File: src/rtl/mbist_pkg.sv
// mbist_pkg: shared pattern codes, FSM state encoding and the element descriptor
// used by the MBIST sequencer and its element lookup table.
package mbist_pkg;

    localparam logic [2:0] PAT_MSCAN  = 3'd0;
    localparam logic [2:0] PAT_CHKB   = 3'd1;
    localparam logic [2:0] PAT_MARCHC = 3'd2;

    localparam logic [2:0] ELEMS_MSCAN  = 3'd4;
    localparam logic [2:0] ELEMS_CHKB   = 3'd4;
    localparam logic [2:0] ELEMS_MARCHC = 3'd6;

    typedef enum logic [2:0] {
        ST_IDLE  = 3'd0,
        ST_LOAD  = 3'd1,
        ST_RUN   = 3'd2,
        ST_DRAIN = 3'd3,
        ST_DONE  = 3'd4
    } state_e;

    typedef enum logic [1:0] {
        OP_W  = 2'd0,
        OP_R  = 2'd1,
        OP_RW = 2'd2
    } op_e;

    typedef enum logic {
        DIR_UP   = 1'b0,
        DIR_DOWN = 1'b1
    } dir_e;

    typedef struct packed {
        logic [3:0] turn;
        op_e        op;
        dir_e       dir;
        logic       last;
    } elem_t;

    function automatic logic [2:0] elem_count(input logic [2:0] pat);
        case (pat)
            PAT_MSCAN:  return ELEMS_MSCAN;
            PAT_CHKB:   return ELEMS_CHKB;
            PAT_MARCHC: return ELEMS_MARCHC;
            default:    return 3'd1;
        endcase
    endfunction

endpackage

File: src/rtl/mbist_ctrl_if.sv
// mbist_ctrl_if: generator and SRAM port bundle driven by the MBIST sequencer.
interface mbist_ctrl_if #(
    parameter int ADDR_W = 4,
    parameter int DATA_W = 8
);
    logic [2:0]        PAT_SEL;
    logic [3:0]        GEN_TURN;
    logic              DATA_EN;
    logic [DATA_W-1:0] EXP_DATA;
    logic [ADDR_W-1:0] ADDR;
    logic              CS;
    logic              WE;
    logic [DATA_W-1:0] RDATA;

    // CS=1 marks an SRAM access in that cycle (WE=1 write, WE=0 read); read data
    // returns on RDATA the following cycle. DATA_EN is a one-cycle strobe that
    // makes the generator take GEN_TURN for the next element.
    modport master (
        output PAT_SEL, GEN_TURN, DATA_EN, ADDR, CS, WE,
        input  EXP_DATA, RDATA
    );

    modport slave (
        input  PAT_SEL, GEN_TURN, DATA_EN, ADDR, CS, WE,
        output EXP_DATA, RDATA
    );

endinterface

File: src/rtl/mbist_elem_table.sv
// mbist_elem_table: combinational map from (pattern, element index) to the
// element descriptor (generator turn, operation, sweep direction, last flag).
module mbist_elem_table
    import mbist_pkg::*;
(
    input  logic [2:0] pat_i,
    input  logic [2:0] idx_i,
    output elem_t      elem_o
);

    always_comb begin
        elem_o.turn = 4'd0;
        elem_o.op   = OP_W;
        elem_o.dir  = DIR_UP;
        case (pat_i)
            PAT_MSCAN: begin
                elem_o.turn = idx_i[1] ? 4'd3 : 4'd1;
                elem_o.op   = idx_i[0] ? OP_R : OP_W;
            end
            PAT_CHKB: begin
                elem_o.turn = idx_i[1] ? 4'hF : 4'h0;
                elem_o.op   = idx_i[0] ? OP_R : OP_W;
            end
            PAT_MARCHC: begin
                elem_o.turn = {1'b0, idx_i};
                elem_o.op   = (idx_i == 3'd0) ? OP_W : (idx_i == 3'd5) ? OP_R : OP_RW;
                elem_o.dir  = (idx_i == 3'd3 || idx_i == 3'd4) ? DIR_DOWN : DIR_UP;
            end
            default: ;
        endcase
        elem_o.last = (idx_i == elem_count(pat_i) - 3'd1);
    end

endmodule

File: src/rtl/mbist_ctrl.sv
// mbist_ctrl: MBIST sequencer running MSCAN, checkerboard and March C- over the SRAM.
// Define MBIST_FAIL_LOG_EN to log the first failing address and a mismatch count.
module mbist_ctrl
    import mbist_pkg::*;
#(
    parameter int ADDR_W = 4,
    parameter int DATA_W = 8
) (
    input  logic              CLK,
    input  logic              RESET,
    input  logic              START,
    input  logic [2:0]        MODE,
    mbist_ctrl_if.master      bus,
    output logic              BUSY,
    output logic              DONE,
    output logic              FAIL,
    output logic [ADDR_W-1:0] FAIL_ADDR,
    output logic [7:0]        FAIL_CNT,
    output state_e            DBG_STATE
);

    state_e            state_q, state_d;
    logic [2:0]        pat_q, pat_d;
    logic [2:0]        elem_q, elem_d;
    logic [ADDR_W-1:0] addr_q, addr_d;
    logic              phase_q, phase_d;
    logic              vld_q, vld_d;
    logic [DATA_W-1:0] exp_q, exp_d;
    logic              fail_q, fail_d;
`ifdef MBIST_FAIL_LOG_EN
    logic [ADDR_W-1:0] cmp_addr_q, cmp_addr_d;
    logic [ADDR_W-1:0] fail_addr_q, fail_addr_d;
    logic [7:0]        fail_cnt_q, fail_cnt_d;
`endif

    logic [ADDR_W-1:0] start_addr;
    logic              start_ok, last_addr, rd_cycle, mismatch;
    elem_t             cur;

    mbist_elem_table u_table (
        .pat_i  (pat_q),
        .idx_i  (elem_q),
        .elem_o (cur)
    );

    assign start_ok   = START && (MODE <= PAT_MARCHC) &&
                        (state_q == ST_IDLE || state_q == ST_DONE);
    assign start_addr = (cur.dir == DIR_DOWN) ? '1 : '0;
    assign last_addr  = (cur.dir == DIR_DOWN) ? (addr_q == '0) : (addr_q == '1);
    // In a read-then-write element phase 0 is the read, phase 1 the write.
    assign rd_cycle   = (state_q == ST_RUN) &&
                        (cur.op == OP_R || (cur.op == OP_RW && !phase_q));
    assign mismatch   = vld_q && (bus.RDATA != exp_q);

    always_ff @(posedge CLK or posedge RESET) begin
        if (RESET) begin
            state_q     <= ST_IDLE;
            pat_q       <= '0;
            elem_q      <= '0;
            addr_q      <= '0;
            phase_q     <= 1'b0;
            vld_q       <= 1'b0;
            exp_q       <= '0;
            fail_q      <= 1'b0;
`ifdef MBIST_FAIL_LOG_EN
            cmp_addr_q  <= '0;
            fail_addr_q <= '0;
            fail_cnt_q  <= '0;
`endif
        end else begin
            state_q     <= state_d;
            pat_q       <= pat_d;
            elem_q      <= elem_d;
            addr_q      <= addr_d;
            phase_q     <= phase_d;
            vld_q       <= vld_d;
            exp_q       <= exp_d;
            fail_q      <= fail_d;
`ifdef MBIST_FAIL_LOG_EN
            cmp_addr_q  <= cmp_addr_d;
            fail_addr_q <= fail_addr_d;
            fail_cnt_q  <= fail_cnt_d;
`endif
        end
    end

    always_comb begin
        state_d = state_q;
        pat_d   = pat_q;
        elem_d  = elem_q;
        addr_d  = addr_q;
        phase_d = phase_q;
        // Expected data is captured at read issue so a following LOAD cannot disturb it.
        vld_d   = rd_cycle;
        exp_d   = rd_cycle ? bus.EXP_DATA : exp_q;
        fail_d  = fail_q;
`ifdef MBIST_FAIL_LOG_EN
        cmp_addr_d  = rd_cycle ? addr_q : cmp_addr_q;
        fail_addr_d = fail_addr_q;
        fail_cnt_d  = fail_cnt_q;
`endif
        unique case (state_q)
            ST_IDLE, ST_DONE: begin
                if (start_ok) begin
                    state_d = ST_LOAD;
                    pat_d   = MODE;
                    elem_d  = '0;
                    phase_d = 1'b0;
                end
            end
            ST_LOAD: begin
                state_d = ST_RUN;
                addr_d  = start_addr;
                phase_d = 1'b0;
            end
            ST_RUN: begin
                if (cur.op == OP_RW && !phase_q) begin
                    phase_d = 1'b1;
                end else begin
                    phase_d = 1'b0;
                    if (!last_addr) begin
                        addr_d = (cur.dir == DIR_DOWN) ? addr_q - 1'b1 : addr_q + 1'b1;
                    end else if (cur.last) begin
                        state_d = ST_DRAIN;
                    end else begin
                        elem_d  = elem_q + 3'd1;
                        state_d = ST_LOAD;
                    end
                end
            end
            ST_DRAIN: state_d = ST_DONE;
            default:  state_d = ST_IDLE;
        endcase

        if (start_ok) begin
            fail_d = 1'b0;
`ifdef MBIST_FAIL_LOG_EN
            fail_addr_d = '0;
            fail_cnt_d  = '0;
`endif
        end else if (mismatch) begin
            fail_d = 1'b1;
`ifdef MBIST_FAIL_LOG_EN
            if (!fail_q) fail_addr_d = cmp_addr_q;
            if (fail_cnt_q != 8'hFF) fail_cnt_d = fail_cnt_q + 8'd1;
`endif
        end
    end

    always_comb begin
        bus.PAT_SEL  = pat_q;
        bus.GEN_TURN = '0;
        bus.DATA_EN  = 1'b0;
        bus.ADDR     = addr_q;
        bus.CS       = 1'b0;
        bus.WE       = 1'b0;
        BUSY         = 1'b0;
        DONE         = 1'b0;
        FAIL         = fail_q;
        DBG_STATE    = state_q;
`ifdef MBIST_FAIL_LOG_EN
        FAIL_ADDR    = fail_addr_q;
        FAIL_CNT     = fail_cnt_q;
`else
        FAIL_ADDR    = '0;
        FAIL_CNT     = '0;
`endif
        unique case (state_q)
            ST_LOAD: begin
                bus.GEN_TURN = cur.turn;
                bus.DATA_EN  = 1'b1;
                bus.ADDR     = start_addr;
                BUSY         = 1'b1;
            end
            ST_RUN: begin
                bus.GEN_TURN = cur.turn;
                bus.CS       = 1'b1;
                bus.WE       = !rd_cycle;
                BUSY         = 1'b1;
            end
            ST_DRAIN: BUSY = 1'b1;
            ST_DONE:  DONE = 1'b1;
            default: ;
        endcase
    end

endmodule

File: src/flat_wrapper.sv
// flat-port wrapper written by rule: the top's interface ports become plain ports
module mbist_ctrl_flat import mbist_pkg::*;
#(
    parameter int ADDR_W = 4,
    parameter int DATA_W = 8
)
  (CLK, RESET, START, MODE, BUSY, DONE, FAIL, FAIL_ADDR, FAIL_CNT, DBG_STATE, bus_PAT_SEL, bus_GEN_TURN, bus_DATA_EN, bus_ADDR, bus_CS, bus_WE, bus_EXP_DATA, bus_RDATA);
  mbist_ctrl_if #(.ADDR_W(ADDR_W), .DATA_W(DATA_W)) bus_i ();
  input  logic CLK;
  input  logic RESET;
  input  logic START;
  input  logic [2:0] MODE;
  output logic BUSY;
  output logic DONE;
  output logic FAIL;
  output logic [ADDR_W-1:0] FAIL_ADDR;
  output logic [7:0] FAIL_CNT;
  output state_e DBG_STATE;
  output wire logic [$bits(bus_i.PAT_SEL)-1:0] bus_PAT_SEL;
  output wire logic [$bits(bus_i.GEN_TURN)-1:0] bus_GEN_TURN;
  output wire logic [$bits(bus_i.DATA_EN)-1:0] bus_DATA_EN;
  output wire logic [$bits(bus_i.ADDR)-1:0] bus_ADDR;
  output wire logic [$bits(bus_i.CS)-1:0] bus_CS;
  output wire logic [$bits(bus_i.WE)-1:0] bus_WE;
  input wire logic [$bits(bus_i.EXP_DATA)-1:0] bus_EXP_DATA;
  input wire logic [$bits(bus_i.RDATA)-1:0] bus_RDATA;
  assign bus_PAT_SEL = bus_i.PAT_SEL;
  assign bus_GEN_TURN = bus_i.GEN_TURN;
  assign bus_DATA_EN = bus_i.DATA_EN;
  assign bus_ADDR = bus_i.ADDR;
  assign bus_CS = bus_i.CS;
  assign bus_WE = bus_i.WE;
  assign bus_i.EXP_DATA = bus_EXP_DATA;
  assign bus_i.RDATA = bus_RDATA;
  mbist_ctrl #(.ADDR_W(ADDR_W), .DATA_W(DATA_W)) u_core (.CLK(CLK), .RESET(RESET), .START(START), .MODE(MODE), .bus(bus_i), .BUSY(BUSY), .DONE(DONE), .FAIL(FAIL), .FAIL_ADDR(FAIL_ADDR), .FAIL_CNT(FAIL_CNT), .DBG_STATE(DBG_STATE));
endmodule
File: config.mk
export PLATFORM = asap7
export DESIGN_NAME = mbist_ctrl_flat
export DESIGN_NICKNAME = d
export VERILOG_FILES = /design/src/rtl/mbist_pkg.sv /design/src/rtl/mbist_ctrl_if.sv /design/src/rtl/mbist_elem_table.sv /design/src/rtl/mbist_ctrl.sv /design/src/flat_wrapper.sv
export SDC_FILE = /design/constraint.sdc
export NUM_CORES = 1
export LEC_CHECK = 0
export ABC_AREA = 1
export BUFFER_PORTS_ARGS = -buffer_cell BUFx4_ASAP7_75t_R
export CAP_MARGIN = 20
export CORE_MARGIN = 0.75
export CORE_UTILIZATION = 55
export CORNER = TC
export CTS_BUF_LIST = BUFx8_ASAP7_75t_R
export DETAILED_ROUTE_END_ITERATION = 8
export PLACE_DENSITY = 0.87
export SYNTH_ARGS = -nofsm -noshare
export SYNTH_HDL_FRONTEND = slang
export SYNTH_SLANG_ARGS = --single-unit
File: constraint.sdc
# times in ps, capacitances in fF
create_clock -name CLK -period 630 [get_ports CLK]
set_clock_uncertainty 15 [all_clocks]
set_input_delay 126 -clock CLK [delete_from_list [all_inputs] [get_ports CLK]]
set_output_delay 126 -clock CLK [all_outputs]
set_load 5 [all_outputs]
Word level (Yosys, flattened, before mapping)
Index checks and enable logic that the tools add are counted.
{"block": "classes", "n_addsub": 4, "multipliers": 0, "div": 0, "n_lt_le_gt_ge": 1, "n_eq_ne": 19, "n_shift": 0, "n_mux": 37, "bitwise": 0, "n_reduce_logical": 27}
{"cell": "$mux 4", "n": 7}
{"cell": "$mux 3", "n": 7}
{"cell": "$pmux 6 s3", "n": 1}
{"cell": "$mux 1", "n": 13}
{"cell": "$eq 3x2->1 const B", "n": 4}
{"cell": "$pmux 3 s2", "n": 2}
{"cell": "$pmux 3 s4", "n": 1}
{"cell": "$eq 3x3->1 const B", "n": 3}
{"cell": "$logic_not 3->1", "n": 3}
{"cell": "$mux 2", "n": 4}
{"cell": "$ne 8x8->1", "n": 1}
{"cell": "$pmux 4 s2", "n": 1}
{"cell": "$eq 3x1->1 const B", "n": 2}
{"cell": "$ne 2x2->1 const B", "n": 3}
{"cell": "$reduce_and 3->1", "n": 2}
{"cell": "$reduce_bool 2->1", "n": 3}
{"cell": "$reduce_or 2->1", "n": 3}
{"cell": "$logic_and 1x1->1", "n": 5}
{"cell": "$reduce_and 5->1", "n": 1}
{"cell": "$add 4x1->4 const B", "n": 1}
{"cell": "$eq 4x4->1 const B", "n": 1}
{"cell": "$logic_not 4->1", "n": 1}
{"cell": "$ne 2x1->1 const B", "n": 2}
{"cell": "$reduce_and 2->1", "n": 2}
{"cell": "12 further kinds", "n": 15}
{"block": "word_totals", "regBits": 24, "latch_bits": 0, "mem_bits_rw": 0, "romBits": 0, "in_bits": 22, "output_inout_bits": 32, "n_memories": 0}

Longest topological paths before layout
Gate-level depths: netlist of run 1.
{"block": "depth", "word_depth": 10, "mapped_depth": 10, "mapped_depth_nobuf": 9}

Cells and area by module
From an unflattened synthesis of run 1, not the netlist that was laid out.
{"block": "unflattened", "hier_cells": 229, "area_unflattened_um2": 29.568}
{"module": "mbist_ctrl", "instances": 1, "cells_per_inst": 203, "area_per_inst_um2": 26.565, "seq_area_each_um2": 9.098}
{"module": "mbist_elem_table", "instances": 1, "cells_per_inst": 26, "area_per_inst_um2": 3.003, "seq_area_each_um2": 0.000}

Worst setup path after synthesis of run 1
No wires, ideal clock.
{"block": "synth_path", "kind": "reg2out", "from": "register u_core.state_q[0] (netlist: u_core.DBG_STATE[0])", "to": "output port bus_GEN_TURN[0]", "t_arrival_ps": 276.2, "path_slack_ps": 212.8, "stages_incl_launch_ff": 7, "path_buffers": 0, "path_cell_list": "DFFASRHQNx1 > INVx2 > AND3x1 > INVx2 > NAND2x1 > AND2x2 > AO21x1"}
{"block": "synth_via", "elab_chain_len": 3}
{"item": "from (decl)", "line": "mbist_ctrl.sv:22", "source": "state_e state_q, state_d;"}
{"item": "from (signal assigned)", "line": "mbist_ctrl.sv:71", "source": "state_q <= state_d;"}
{"item": "$eq 3x1->1 / $eq 3x2->1 (equally long branches)", "line": "mbist_ctrl.sv:168", "source": "unique case (state_q)"}
{"item": "$reduce_or 2->1 (no line) (*)"}
{"item": "$mux 4 (*)", "line": "mbist_ctrl.sv:168"}
{"item": "to (decl)", "line": "flat_wrapper.sv:20", "source": "output wire logic [$bits(bus_i.GEN_TURN)-1:0] bus_GEN_TURN;"}
Mark *: on every way between the ends. The rest lies on a longest branch, timed or not.

Final worst setup path of run 1
{"block": "layout_path", "from": "register u_core.state_q[1] (netlist: u_core.DBG_STATE[1])", "to": "output port bus_GEN_TURN[0]"}
The elaborated chain is that of the path after synthesis.

==> results of run 1 <==
[power groups by stage]
stage	clock network [µW]	registers [µW]	logic [µW]
floorplan	0	75.5	160
global placement	0	79.8	185
detailed placement	0	80.2	185
CTS	32.1	79.3	186
global route	33.5	80.8	194
finish	31.7	79.1	185
[stage by stage]
| stage | total power, µW | hold slack [ps] | util (%) |
|---|---|---|---|
| 2_1_floorplan | 236 | 41.3 | - |
| 3_3_place_gp | 264 | 43.4 | 67.3 |
| 3_5_place_dp | 265 | 43.9 | 67.3 |
| 4_1_cts | 298 | 43.4 | 68.5 |
| 5_1_grt | 308 | 47.8 | 68.5 |
| 6_report | 296 | 44.0 | 68.5 |
[final timing paths]
kind | from | to | slack, ps | cells past startpoint
worst min-delay path | u_core.FAIL$_DFFE_PP0P_ | u_core.FAIL$_DFFE_PP0P_ | 44 | 1
worst min register to register | u_core.FAIL$_DFFE_PP0P_ | u_core.FAIL$_DFFE_PP0P_ | 44 | 1
worst max register to register | u_core.elem_q[0]$_DFFE_PP0P_ | u_core.addr_q[2]$_DFFE_PP0P_ | 257 | 9
worst max-delay path | u_core.DBG_STATE[1]$_DFFE_PP0P_ | bus_GEN_TURN[0] | 124 | 7
max in group asynchronous | RESET | u_core.DBG_STATE[2]$_DFFE_PP0P_ | 444 | 2
min in group asynchronous | RESET | u_core.bus.PAT_SEL[1]$_DFFE_PP0P_ | 119 | 2
[area by class of cell]
| cell class | instances | area, µm² | share of cell area (%) |
|---|---|---|---|
| inverters | 27 | 1.37 | 4.00 |
| tie cells | 36 | 1.57 | 4.59 |
| clock buffers | 3 | 0.525 | 1.53 |
| flip-flops and latches | 24 | 9.10 | 26.5 |
| multi-input cells | 143 | 16.0 | 46.5 |
| well taps | 52 | 1.52 | 4.42 |
| clock inverters | 1 | 0.0729 | 0.213 |
| repair buffers | 41 | 4.18 | 12.2 |
[routing by layer]
metal,vias up,GRT usage [%]
M6,0,0
M3,101,15.6
M2,999,18.1
M7,-,0
M1,754,-
M5,0,3.07
M4,31,1.68
[kinds of logic after synthesis]
kind of cell,share of synthesized area (%)
AOI/OAI and AO/OA,16.9
buffers and inverters,11.4
other,0.308
and+or+nand+nor,31.3
DFF,32.1
xor gates and xnor gates,7.35
adders and majority gates,0.720
[flip-flops by register name, indices dropped and copies added, names as in the netlist]
register / flops
u_core.exp_q: 8
u_core.addr_q: 4
u_core.DBG_STATE: 3
u_core.bus.PAT_SEL: 3
u_core.elem_q: 3
u_core.FAIL: 1
u_core.phase_q: 1
u_core.vld_q: 1
[synthesized netlist by cell type, types with 4 or more instances]
master | instances | area, µm²
NAND2x2 | 4 | 0.583
NOR2x2 | 4 | 0.583
OAI21x1 | 10 | 1.17
AO21x1 | 18 | 1.57
NAND3x1 | 8 | 1.28
AOI21x1 | 8 | 0.933
INVx1 | 21 | 0.919
XNOR2x2 | 7 | 1.12
DFFASRHQNx1 | 24 | 9.10
AND2x2 | 8 | 0.700
INVx2 | 4 | 0.233
BUFx2 | 13 | 0.948
XOR2x2 | 6 | 0.962
AND3x1 | 8 | 0.700
NAND2x1 | 22 | 1.92
NOR2x1 | 20 | 1.75
==> run_results.csv, run 1 <==
group,metric,value,unit
power,internal_power,154,µW
critical_path,cp_top_family,"simple AND/OR/NAND/NOR gates",
detailed_routing,wl,453,µm
cts,post-cts-setup-buffers,0,
sta,setup_slack,124,ps
power,ir_worst_vdd,2.23,mV
cts,htreeDepth,1,
grt,grt_overflow_total,0,
sta,clock.fmax,1980,MHz
critical_path,endpoint_kind,"primary output",
cts,cts_resized,0,
synth,synth_seq_cells,24,
synth,syn_inst,214,
sta,drv_slew,0,
floorplanning,die_h,8.68,µm
detailed_routing,drtIter0Drc,17,
critical_path,critPathMaxStageDelay,78,ps
grt,grt_pass1_vias,1867,
sta,fin_crit_sh,80.3,%
detailed_routing,drc_errors,0,
finish,antenna_cells,0,
flow_run,drv_cap,0,
synth,yosysWarnings,1,
power,leakagePower,0.0261,µW
detailed_routing,via_per_inst,5.76,
cts,clock_path_buffers,2,
placed_design,dp_slack,176,ps
critical_path,critPathArrivalTime,365,ps
sta,final.min_clock_period,506,ps
placed_design,placed_area,33.7,µm²
sta,setup_viol,0,
power,p_switching,142,µW
detailed_routing,wl_m2,178,µm
placed_design,globalplace.congestion,0.504,
synth,async_flop_share,100,%
floorplanning,row_count,26,
power,p_comb_share,62.6,%
detailed_routing,wl_m3,214,µm
placed_design,dpl.hpwl,368,µm
finish,finalNetCount,299,
finish,fin_cells,327,
outcome,status,"complete, no violations",
detailed_routing,num_vias,1885,
sta,rsz0062_at_grt,"false",
detailed_routing,top_layer,"M5",
finish,drive_gt1_share,32.0,%
grt,grt_max_degree,25,
grt,grt_pass1_wl,782,µm
sta,hold_violations,0,
cts,root_buffer,"BUFx8",
floorplanning,die_area,75.3,µm²
min_path,hp-class,"reg -> reg",
placed_design,dp.cells,323,
synth,avgSynthCellArea,0.133,µm²
power,p_clk_share,10.7,%
cts,clock_latency,46,ps
critical_path,start_kind,"register",
detailed_routing,detail_route.wl_per_cell,1.39,µm
critical_path,critical_path_class,"reg -> out",
cts,cts_tree,"done",
synth,synth_area,28.4,µm²
critical_path,cpMaxStageDelayCell,"DFFASRHQNx1",
placed_design,portBuffers,41,
synth,yosysSeqAreaShare,32.1,%
critical_path,crit_chain,"INVx3 -> AND3x1 -> INVx2 -> NAND2x1 -> AND2x2 -> AO21x1 -> BUFx4",
critical_path,critPathBufInv,3,
cts,hold_buffers,0,
floorplanning,core-area,50.0,µm²
sta,relSlewSlack,36.1,%
cts,clk_pin_slew_worst_paths,18,ps
sta,tns,0,ps
grt,grt_use_total,7.88,%
power,cellPowerDensity,8630,nW/µm²
detailed_routing,ant_nets,0,
detailed_routing,wl_m4,38,µm
floorplanning,start_util,56.7,%
critical_path,cp.required,489,ps
synth,synth.distinct_cells,35,
power,netSwitchingFraction,48.1,%
sta,worst_pin_slew,204,ps
finish,design_area,34.3,µm²
detailed_routing,first_pass_iters,3,
finish,fillers,266,
finish,area_growth,20.9,%
cts,cts_inserted_buffers,3,
finish,final_cell_mix,"41 x BUFx4, 24 x DFFASRHQNx1, 24 x TIEHIx1, 22 x NAND2x1, 21 x INVx1",
cts,cts_sinks,24,
floorplanning,io-pin-count,54,
power,seq_power_share,26.7,%
finish,final_common_cell,"BUFx4",
floorplanning,chipWidth,8.68,µm
critical_path,critPathMaxFanout,15,
synth,synth_ff_type,"DFFASRHQNx1",
No activity file was read; power rests on OpenSTA's default activity.
==> inputs of run 2 (changes only) <==
--- a/config.mk
+++ b/config.mk
@@ -9,11 +9,11 @@
 export BUFFER_PORTS_ARGS = -buffer_cell BUFx4_ASAP7_75t_R
 export CAP_MARGIN = 20
 export CORE_MARGIN = 0.75
-export CORE_UTILIZATION = 55
+export CORE_UTILIZATION = 51
 export CORNER = TC
 export CTS_BUF_LIST = BUFx8_ASAP7_75t_R
 export DETAILED_ROUTE_END_ITERATION = 8
-export PLACE_DENSITY = 0.87
+export PLACE_DENSITY = 0.85
 export SYNTH_ARGS = -nofsm -noshare
 export SYNTH_HDL_FRONTEND = slang
 export SYNTH_SLANG_ARGS = --single-unit
==> constraint.sdc (replaced) <==
# times in ps, capacitances in fF
create_clock -name CLK -period 405 [get_ports CLK]
set_clock_uncertainty 15 [all_clocks]
set_input_delay 81 -clock CLK [delete_from_list [all_inputs] [get_ports CLK]]
set_output_delay 81 -clock CLK [all_outputs]
set_load 5 [all_outputs]
==> run 2 against run 1 <==
Clock power increased by 58%. Die area increased by 6.5%. Sequential power increased by 50%. Sequential share of layout area decreased by 0.75 points. Global-route usage increased by 0.14 points. Highest routed layer unchanged. Register-to-register slack got worse by 200 ps. Count of clock-buffer cells in the layout unchanged.
==> run_results.csv, run 2 (same netlist as run 1, synthesis figures left out) <==
group,metric,value,unit
sta,rsz0062_at_grt,"false",
sta,drv_slew,0,
cts,cts_sinks,24,
sta,hold_violations,0,
min_path,hp-class,"reg -> reg",
floorplanning,chipWidth,8.96,µm
cts,cts_resized,0,
finish,antenna_cells,0,
critical_path,critPathMaxFanout,6,
cts,clock_path_buffers,2,
grt,grt_use_total,8.02,%
critical_path,cp.required,309,ps
detailed_routing,wl,488,µm
detailed_routing,drc_errors,0,
critical_path,critical_path_class,"reg -> out",
sta,final.min_clock_period,394,ps
placed_design,dp_slack,44.0,ps
sta,clock.fmax,2540,MHz
floorplanning,die_h,8.96,µm
outcome,status,"complete, no violations",
flow_run,drv_cap,0,
placed_design,dpl.hpwl,383,µm
grt,grt_max_degree,25,
detailed_routing,detail_route.wl_per_cell,1.44,µm
floorplanning,start_util,52.6,%
detailed_routing,wl_m2,188,µm
cts,htreeDepth,1,
grt,grt_pass1_vias,1969,
finish,regMostFlops,"u_core.exp_q",
finish,drive_gt1_share,34.4,%
detailed_routing,drtIter0Drc,18,
finish,top_regs,"u_core.exp_q: 8 flops, u_core.addr_q: 4 flops",
grt,grt_pass1_wl,813,µm
power,leakagePower,0.0281,µW
detailed_routing,ant_nets,0,
grt,grt_overflow_total,0,
floorplanning,die_area,80.2,µm²
detailed_routing,wl_m4,35,µm
cts,cts_tree,"done",
placed_design,globalplace.congestion,0.552,
critical_path,start_kind,"register",
finish,final_cell_mix,"41 x BUFx4, 24 x DFFASRHQNx1, 24 x TIEHIx1, 22 x NAND2x1, 21 x INVx1",
cts,clock_latency,46,ps
sta,fin_crit_sh,97.4,%
sta,worst_pin_slew,205,ps
floorplanning,core-area,53.9,µm²
critical_path,regToRegSetupSlack,54,ps
finish,largest_register_ffs,8,
detailed_routing,first_pass_iters,2,
detailed_routing,via_per_inst,5.79,
finish,area_growth,24.4,%
power,ir_worst_vdd,3.33,mV
finish,final_common_cell,"BUFx4",
sta,relSlewSlack,36.0,%
finish,finalNetCount,309,
detailed_routing,num_vias,1963,
floorplanning,row_count,27,
detailed_routing,wl_m3,239,µm
sta,setup_slack,10.6,ps
floorplanning,io-pin-count,54,
sta,setup_viol,0,
power,cellPowerDensity,13300,nW/µm²
cts,cts_inserted_buffers,3,
critical_path,endpoint_kind,"primary output",
cts,root_buffer,"BUFx8",
sta,tns,0,ps
critical_path,critPathArrivalTime,298,ps
cts,clk_pin_slew_worst_paths,18,ps
placed_design,portBuffers,41,
cts,hold_buffers,0,
## run 2: cell types whose count changed in the layout (fill, tap and decap cells not counted)
cell / previous run / this run
BUFx6f: 0 / 1
BUFx3: 0 / 9
## run 2: what timing repair did
| item | 4_1_cts | 5_1_grt |
|---|---|---|
| endpoints found under the hold margin | 0 | 0 |
| setup buffers | 3 | 4 |
| setup endpoints to repair | 1 | 5 |
## run 2: path summary, 6_finish.rpt
check                                             start                            to  depth (start not counted)
setup / recovery           u_core.elem_q[1]$_DFFE_PP0P_                        bus_WE                          6
hold / removal                  u_core.FAIL$_DFFE_PP0P_       u_core.FAIL$_DFFE_PP0P_                          1
setup reg to reg           u_core.elem_q[1]$_DFFE_PP0P_  u_core.addr_q[2]$_DFFE_PP0P_                          9
hold reg to reg                 u_core.FAIL$_DFFE_PP0P_       u_core.FAIL$_DFFE_PP0P_                          1
max in group asynchronous                         RESET   u_core.exp_q[2]$_DFFE_PP0P_                          2
min in group asynchronous                         RESET       u_core.FAIL$_DFFE_PP0P_                          2
## run 2: critical path, cell delays in order (launching register included)
cell	delay [ps]
DFFASRHQNx1	100
NAND2x2	23
NOR2x1	21
NOR2x2	20
NAND3x2	23
AND3x1	32
BUFx4	30
## run 2: power breakdown
group          switching [µW]  leakage [µW]  internal [µW]  total (µW)
sequential               27.5       0.00375           92.0         119
combinational             174        0.0236            127         301
clock                    23.6      0.000793           26.4        50.0
## run 2: cell type report
cell class	count	area, µm²
Clock buffer	3	0.525
Clock inverter	1	0.0729
Fill cell	326	18.6
Inverter	27	1.37
Multi-Input combinational cell	143	16.0
Sequential cell	24	9.10
Tap cell	54	1.57
Tie cell	36	1.57
Timing Repair Buffer	51	5.12
## run 2: stage by stage
stage          area, µm²  std cells  utilization (%)  total power [µW]  hold WS, ps
5_1_grt             35.3        339             65.4               489         44.9
3_5_place_dp        34.0        328             63.1               417         44.6
4_1_cts             34.9        335             64.7               471         44.2
6_report            35.3        339             65.4               470         44.4
3_3_place_gp        34.0        328             63.1               415         43.6
2_1_floorplan       29.8        248                -               367         41.3
## run 2: per-layer routing
| layer | GRT usage [%] | vias to the layer above | share of wire (%) |
|---|---|---|---|
| M7 | 0 | - | 0 |
| M6 | 0 | 0 | 0 |
| M5 | 3.41 | 0 | 4.9 |
| M4 | 1.57 | 32 | 7.2 |
| M3 | 16.3 | 103 | 49 |
| M2 | 17.7 | 1054 | 39 |
| M1 | - | 774 | - |
==> inputs of run 3 (changes only) <==
--- a/config.mk
+++ b/config.mk
@@ -8,12 +8,14 @@
 export ABC_AREA = 1
 export BUFFER_PORTS_ARGS = -buffer_cell BUFx4_ASAP7_75t_R
 export CAP_MARGIN = 20
+export CELL_PAD_IN_SITES_DETAIL_PLACEMENT = 0
+export CELL_PAD_IN_SITES_GLOBAL_PLACEMENT = 2
 export CORE_MARGIN = 0.75
-export CORE_UTILIZATION = 51
+export CORE_UTILIZATION = 32
 export CORNER = TC
 export CTS_BUF_LIST = BUFx8_ASAP7_75t_R
 export DETAILED_ROUTE_END_ITERATION = 8
-export PLACE_DENSITY = 0.85
+export PLACE_DENSITY_LB_ADDON = 0.1
 export SYNTH_ARGS = -nofsm -noshare
 export SYNTH_HDL_FRONTEND = slang
 export SYNTH_SLANG_ARGS = --single-unit
==> run 3 against run 2 <==
Cell count is 3.5% higher. Sequential power hardly changed. Maximum frequency is 0.28% higher. Global-route usage is 2.3 points lower. Sequential share of layout area is 0.21 points lower. Register-to-register slack hardly changed. Hold slack worse by 1.2 ps. Sequential cell count stayed put. Die area is 48% higher.
==> run_results.csv, run 3 (same netlist as run 1, synthesis figures left out) <==
group,metric,value,unit
critical_path,cpMaxStageDelayCell,"DFFASRHQNx1",
floorplanning,start_util,32.9,%
finish,top_regs,"u_core.exp_q: 8 flops, u_core.addr_q: 4 flops",
placed_design,dpl.hpwl,424,µm
sta,rsz0062_at_grt,"false",
sta,drv_slew,0,
finish,antenna_cells,0,
sta,final.min_clock_period,393,ps
floorplanning,die_area,119,µm²
outcome,status,"complete, no violations",
grt,grt_pass1_wl,877,µm
detailed_routing,wl_m3,258,µm
cts,root_buffer,"BUFx8",
detailed_routing,ant_nets,0,
detailed_routing,wl_m4,25,µm
power,cellPowerDensity,13300,nW/µm²
cts,clock_latency,47,ps
grt,grt_overflow_total,0,
detailed_routing,detail_route.wl_per_cell,1.54,µm
critical_path,critPathMaxStageDelay,92,ps
finish,largest_register_ffs,8,
cts,clk_pin_slew_worst_paths,19,ps
sta,fin_crit_sh,97.1,%
sta,worst_pin_slew,222,ps
power,ir_worst_vdd,3.67,mV
detailed_routing,via_per_inst,5.62,
critical_path,path_common_cell,"NOR2x2",
sta,hold_violations,0,
sta,setup_viol,0,
critical_path,critPathArrivalTime,297,ps
finish,final_cell_mix,"41 x BUFx4, 24 x DFFASRHQNx1, 24 x TIEHIx1, 21 x INVx1, 21 x NAND2x1",
sta,clock.fmax,2540,MHz
grt,grt_use_total,5.67,%
cts,cts_inserted_buffers,3,
power,leakagePower,0.0278,µW
finish,final_common_cell,"BUFx4",
finish,area_growth,25.5,%
detailed_routing,num_vias,1971,
detailed_routing,drc_errors,0,
cts,clock_path_buffers,2,
cts,hold_buffers,0,
floorplanning,row_count,34,
grt,grt_max_degree,25,
critical_path,start_kind,"register",
sta,relSlewSlack,30.6,%
cts,cts_tree,"done",
flow_run,drv_cap,0,
finish,finalNetCount,307,
grt,grt_pass1_vias,1904,
finish,regArea,9.10,µm²
placed_design,portBuffers,41,
sta,tns,0,ps
critical_path,cp.required,309,ps
critical_path,critical_path_class,"reg -> out",
critical_path,endpoint_kind,"primary output",
finish,drive_gt1_share,34.3,%
floorplanning,chipWidth,10.9,µm
cts,cts_sinks,24,
min_path,hp-class,"reg -> reg",
finish,multiInputGateArea,16.0,µm²
detailed_routing,first_pass_iters,2,
critical_path,crit_chain,"BUFx3 -> NOR2x2 -> NOR2x2 -> NAND3x2 -> AND3x1 -> BUFx4",
finish,fillers,488,
detailed_routing,wl_m2,237,µm
floorplanning,io-pin-count,54,
finish,regMostFlops,"u_core.exp_q",
detailed_routing,drtIter0Drc,52,
critical_path,critPathMaxFanout,5,
floorplanning,core-area,86.3,µm²
cts,htreeDepth,1,
floorplanning,die_h,10.9,µm
finish,final_util,41.2,%
placed_design,globalplace.congestion,0.509,
detailed_routing,wl,541,µm
run 3: repair_timing:
action | CTS | global route
gates resized for setup | 0 | 1
setup endpoints to repair | 0 | 6
setup buffers | 0 | 4
run 3: critical path: cells and delay by family, from the launching register on:
family	cells	cell delay [ps]
buffers and inverters	2	70
flip-flops	1	92
AND/OR/NAND/NOR	4	87
run 3: worst paths after layout:
path / startpoint / endpoint / slack (ps) / cells past startpoint
worst max-delay path: u_core.elem_q[0]$_DFFE_PP0P_ / bus_WE / 12 / 6
worst min-delay path: u_core.FAIL$_DFFE_PP0P_ / u_core.FAIL$_DFFE_PP0P_ / 43 / 1
worst max register to register: u_core.elem_q[1]$_DFFE_PP0P_ / u_core.addr_q[2]$_DFFE_PP0P_ / 54 / 9
worst min register to register: u_core.FAIL$_DFFE_PP0P_ / u_core.FAIL$_DFFE_PP0P_ / 43 / 1
max in group asynchronous: RESET / u_core.DBG_STATE[0]$_DFFE_PP0P_ / 258 / 2
min in group asynchronous: RESET / u_core.bus.PAT_SEL[0]$_DFFE_PP0P_ / 79 / 2
run 3: per-layer routing:
layer  vias to the layer above  global-route usage, %  part of all wire, %
M4                          33                   1.44                  4.6
M6                           0                      0                    0
M7                           -                      0                    0
M2                        1087                   13.2                   44
M5                           0                   1.74                  3.7
M3                          81                   11.2                   48
M1                         770                      -                    -
run 3: final cells by class:
cell class / instances / share of cell area [%]
multi-input cells: 143 / 45.0
repair buffers: 49 / 13.9
tie cells: 36 / 4.43
inverters: 27 / 3.85
flip-flops and latches: 24 / 25.6
clock buffers: 3 / 1.48
well taps: 68 / 5.57
clock inverters: 1 / 0.205
run 3: report_power, final:
group	internal, µW	switching (µW)
logic	127	175
clock network	26.4	24.6
registers	91.9	28.9
run 3: through the flow:
stage | setup WS [ps] | hold WS [ps] | cell area, µm² | total power, µW | cells
after detailed placement | 49.5 | 44.1 | 34.5 | 422 | 343
after global placement | 53.9 | 43.6 | 34.5 | 424 | 343
after CTS | 5.43 | 43.6 | 35.1 | 474 | 347
after floorplan | 32.8 | 41.3 | 29.8 | 367 | 248
final | 11.7 | 43.2 | 35.6 | 474 | 351
after global routing | 0.812 | 44.0 | 35.6 | 495 | 351
